## config.mk

```make
export PLATFORM = asap7
export DESIGN_NAME = upe_seq_nvar
export DESIGN_NICKNAME = d
export VERILOG_FILES = /design/src/rtl/upe_seq_nvar.sv
export SDC_FILE = /design/constraint.sdc
export NUM_CORES = 2
export LEC_CHECK = 0
export BUFFER_PORTS_ARGS = -buffer_cell BUFx2_ASAP7_75t_R
export CORE_AREA = 3 3 50.9 51.1
export CORNER = WC
export CTS_CLUSTER_SIZE = 12
export DETAILED_ROUTE_END_ITERATION = 10
export DIE_AREA = 0 0 53.9 54.1
export PLACE_DENSITY = 0.59
export SYNTH_ARGS = -nofsm -noshare
export SYNTH_HDL_FRONTEND = slang
export SYNTH_SLANG_ARGS = --single-unit
```

## constraint.sdc

```tcl
# times in ps, capacitances in fF
create_clock -name clk -period 3250 [get_ports clk]
set_clock_uncertainty 15 [all_clocks]
set_input_delay 650 -clock clk [delete_from_list [all_inputs] [get_ports clk]]
set_output_delay 650 -clock clk [all_outputs]
set_load 3 [all_outputs]
```

## src/rtl/upe_seq_nvar.sv

```systemverilog
// Sequential uncertainty-propagation engine: var_z = sum_ij g_i*g_j*C_ij over the upper triangle.
// Optional build macro UPE_CLAMP_NEG_EN clamps a negative raw sum to zero on var_z.
module upe_seq_nvar #(
    parameter int WIDTH = 16,
    parameter int NVARS = 2,
    parameter int OUT_W = 64
) (
    input  logic                                   clk,
    input  logic                                   rst,
    input  logic                                   in_valid,
    output logic                                   in_ready,
    input  logic [NVARS*WIDTH-1:0]                 grad,
    input  logic [(NVARS*(NVARS+1)/2)*WIDTH-1:0]   covar,
    output logic                                   out_valid,
    input  logic                                   out_ready,
    output logic [OUT_W-1:0]                       var_z,
    output logic                                   neg_flag
);
    localparam int P      = NVARS * (NVARS + 1) / 2;
    localparam int IW     = (NVARS > 1) ? $clog2(NVARS) : 1;
    localparam int PW     = (P > 1) ? $clog2(P) : 1;
    localparam int TW     = 3 * WIDTH + 2;
    localparam int STAGES = 1;

    typedef enum logic [1:0] {IDLE, RUN, DRAIN, DONE} state_t;

    state_t                       state;
    logic [NVARS-1:0][WIDTH-1:0]  grad_q;
    logic [P-1:0][WIDTH-1:0]      covar_q;
    logic [IW-1:0]                ii, jj;
    logic [PW-1:0]                kk;
    logic [1:0]                   drain_cnt;
    logic [STAGES:0]              vld_pipe;
    logic [OUT_W-1:0]             acc;

    logic signed [WIDTH-1:0]      gi, gj;
    logic [WIDTH-1:0]             c_sel;
    logic signed [WIDTH:0]        c_ext;
    logic signed [2*WIDTH-1:0]    gg_d, gg_q;
    logic signed [WIDTH:0]        c_q;
    logic                         off_q;
    logic signed [TW-1:0]         prod, term_q;
    logic signed [OUT_W-1:0]      term_ext;

    assign gi    = grad_q[ii];
    assign gj    = grad_q[jj];
    assign c_sel = covar_q[kk];
    // Diagonal variances are unsigned, off-diagonal covariances signed.
    assign c_ext = (ii == jj) ? {1'b0, c_sel} : {c_sel[WIDTH-1], c_sel};
    assign gg_d  = gi * gj;
    assign prod  = gg_q * c_q;
    assign term_ext = OUT_W'(term_q);

    always_ff @(posedge clk) begin
        if (rst) begin
            state     <= IDLE;
            in_ready  <= 1'b1;
            out_valid <= 1'b0;
            var_z     <= '0;
            neg_flag  <= 1'b0;
            acc       <= '0;
            ii        <= '0;
            jj        <= '0;
            kk        <= '0;
            drain_cnt <= '0;
            vld_pipe  <= '0;
            grad_q    <= '0;
            covar_q   <= '0;
            gg_q      <= '0;
            c_q       <= '0;
            off_q     <= 1'b0;
            term_q    <= '0;
        end else begin
            vld_pipe <= {vld_pipe[STAGES-1:0], (state == RUN)};
            gg_q     <= gg_d;
            c_q      <= c_ext;
            off_q    <= (ii != jj);
            // Off-diagonal entries stand for both C_ij and C_ji.
            term_q   <= off_q ? (prod <<< 1) : prod;
            if (vld_pipe[STAGES])
                acc <= acc + term_ext;

            case (state)
                IDLE: begin
                    if (in_valid) begin
                        grad_q   <= grad;
                        covar_q  <= covar;
                        acc      <= '0;
                        ii       <= '0;
                        jj       <= '0;
                        kk       <= '0;
                        in_ready <= 1'b0;
                        state    <= RUN;
                    end
                end
                RUN: begin
                    kk <= kk + 1'b1;
                    if (jj == IW'(NVARS - 1)) begin
                        ii <= ii + 1'b1;
                        jj <= ii + 1'b1;
                    end else begin
                        jj <= jj + 1'b1;
                    end
                    if (kk == PW'(P - 1)) begin
                        drain_cnt <= '0;
                        state     <= DRAIN;
                    end
                end
                DRAIN: begin
                    // Two pipe stages plus the accumulate must settle before acc is final.
                    if (drain_cnt == 2'd2) begin
                        state     <= DONE;
                        out_valid <= 1'b1;
                        neg_flag  <= acc[OUT_W-1];
`ifdef UPE_CLAMP_NEG_EN
                        var_z     <= acc[OUT_W-1] ? '0 : acc;
`else
                        var_z     <= acc;
`endif
                    end else begin
                        drain_cnt <= drain_cnt + 1'b1;
                    end
                end
                DONE: begin
                    if (out_ready) begin
                        out_valid <= 1'b0;
                        in_ready  <= 1'b1;
                        state     <= IDLE;
                    end
                end
                default: state <= IDLE;
            endcase
        end
    end
endmodule

```

==> flow_summary.ini <==
[global_routing]
overflow = 0
grt_pass1_vias = 43412
grt_pass1_wl_um = 23300
grt_max_degree = 87
grt_util_all_layers_pct = 6.07

[layout]
area_delta_synth_final_pct = 1.03
nNetsFinal = 6760
antenna-diode-count = 0
final_cell_mix = INVx1, FAx1, NOR2x1
nFillCells = 10316
finalCoreUtilization_pct = 30.3
multi_input_area_sq_um = 489
drive_gt1_share_pct = 31.8
regArea_sq_um = 93.6
finalInstanceArea_sq_um = 692
mostFrequentLayoutCell = INVx1

[cts]
cts_buffer_depth = 3
hold_buffers = 0
cts_setup_buffers = 0
cts_tree = built
cts_buffers = 30
cts-root-buf = BUFx16f
cts.sinks = 320
cts_max_level = 1
ctsResizeCount = 0
insertion_delay_ps = 125
path_clk_slew_ps = 19

[worst_setup_path]
path_class = flop to flop
worst_ep_required_time_ps = 3333
arrival_ps = 1806
crit_path_max_fanout = 22
reg2reg_slack_ps = 1527
critical_path.startpoint_type = flop
crit_path_end_kind = flop

[yosys]
synth.top_cell.area_share_pct = 21.4
ys_top_cells_by_area = FAx1, DFFHQNx1, INVx1
synth-seq-area-share_pct = 13.6
syn_nets = 7018
syn_inst = 6216
synth_seq_cells = 320
yosys.cell_types.count = 49
yosysTopAreaCell = FAx1
synthArstFlopShare_pct = 0
synth_area_per_cell_sq_um = 0.110
ys_warn_count = 1
syn-cell-area_sq_um = 685
ys.flop_type = DFFHQNx1

[placed_design]
placed_area_sq_um = 677
dp_slack_ps = 1541
io_buffers = 150
gp_congestion = 0.584
place_hpwl_um = 12200

[drt]
viasPerCell = 6.96
wl_um = 14800
first_pass_iters = 6
vias = 44738
wl_per_cell_um = 2.30
initialDrtViolationCount = 1129
drt.antenna.violating_nets = 0
drc = 0

[floorplanning]
io_pins = 151
rows = 177
die-height_um = 54.1
core_area_sq_um = 2290
die_area_sq_um = 2920
die_x_um = 53.9
initial_core_util_pct = 30.0

[timing]
drv_slew = 0
rsz0062_at_grt = false
setup_viol = 0
tightest_slew_ps = 277
period_share_pct = 53.0
final.setup.tns_ps = 0
final_hold_viol_count = 0
period_minus_slack_ps = 1723
clock.fmax_ghz = 0.581
maxSlewHeadroom_pct = 13.3
finalWorstSetupSlack_ps = 1527

[pwr]
leakage_nw = 8820
powerDensity_nw_per_um2 = 1150
ir_drop_mv = 0.674

[run]
drv_cap = 0

[status]
run_status = finished, final reports clean

[min_path]
hp-class = flop to flop
layout make-up:
type / instances / share of cell area [%]
timing repair buffer: 240 / 2.62
clock buffer: 55 / 2.12
multi-input combinational: 3930 / 70.7
clock inverter: 1 / 0.0801
inverter: 1436 / 9.09
sequential: 320 / 13.5
tap: 443 / 1.87
through the flow:
stage / instances / hold slack [ps] / power, W
global route: 6425 / 54.1 / 0.000833
finish: 6425 / 52.5 / 0.000797
detailed placement: 6369 / 59.7 / 0.000687
global placement: 6369 / 59.1 / 0.000682
floorplan: 6216 / 56.7 / 0.000635
CTS: 6425 / 53.8 / 0.000801
critical path: stages, from the launching register on:
cell      delay, ps
DFFHQNx1        157
INVx2           112
AO21x1          156
OR2x2            82
FAx1             94
FAx1             77
INVx1            33
FAx1             67
INVx1            37
FAx1             72
INVx1            35
FAx1             64
INVx1            29
FAx1            177
XNOR2x2          93
OR3x1            45
AO22x1           48
OA211x2          59
OR4x1            62
AO21x2           52
AO21x1           43
XNOR2x2          45
AND2x2           28
kinds of logic (layout without fill, tap and decap cells):
kind of cell,after synthesis,count (layout),share of synthesized area [%]
compound gates,719,719,12.0
simple gates,1886,1886,24.5
fa+ha+maj,881,881,24.5
flops,320,320,13.6
buf+inv,1966,1732,15.0
xor+xnor,444,444,10.4
final timing paths:
kind                               start                endpoint  depth (start not counted)
hold reg to reg   vld_pipe[0]$_SDFF_PP0_  vld_pipe[1]$_SDFF_PP0_                          1
setup / recovery         ii$_SDFFE_PP0P_     gg_q[26]$_SDFF_PP0_                         22
hold / removal    vld_pipe[0]$_SDFF_PP0_  vld_pipe[1]$_SDFF_PP0_                          1
setup reg to reg         ii$_SDFFE_PP0P_     gg_q[26]$_SDFF_PP0_                         22
synth_stat cells, types with 8 or more instances:
master and count:
AO22x1 23, MAJx2 163, NAND3x1 8, OAI21x1 84, BUFx2 513, OR5x1 8
AOI211x1 9, DFFHQNx1 320, XNOR2x2 251, OR4x1 34, AO221x1 15, OR2x2 305
OR3x1 124, AO21x1 132, OA211x2 218, INVx1 1434, AND2x2 277, AND3x1 127
AND4x1 29, NAND2x1 255, XNOR2x1 11, OA22x2 11, NOR2x1 702, XOR2x2 182
AOI21x1 40, AO211x2 10, OA21x2 144, BUFx3 8, FAx1 718
registers in the layout, indices dropped and copies added (netlist names), 2 cells and up:
signal,flops
acc,64
var_z,64
gg_q,32
drain_cnt,2
c_q,17
grad_q,32
vld_pipe,2
term_q,50
state,2
covar_q,48
kk,2
layer usage:
metal  GRT usage, %  vias up  wire, um
M2             14.0    26161      5590
M7                0        -         0
M1                -    16416         -
M3             13.1     1958      7680
M4             1.18      203      1150
M6                0        0         0
M5            0.869        0       367
power breakdown:
group	leakage, nW	internal, W	switching, W
Clock	321	0.0000774	0.0000378
Combinational	7630	0.000241	0.000305
Sequential	862	0.000113	0.0000149
Note: power is estimated with default switching activity, not from simulation.
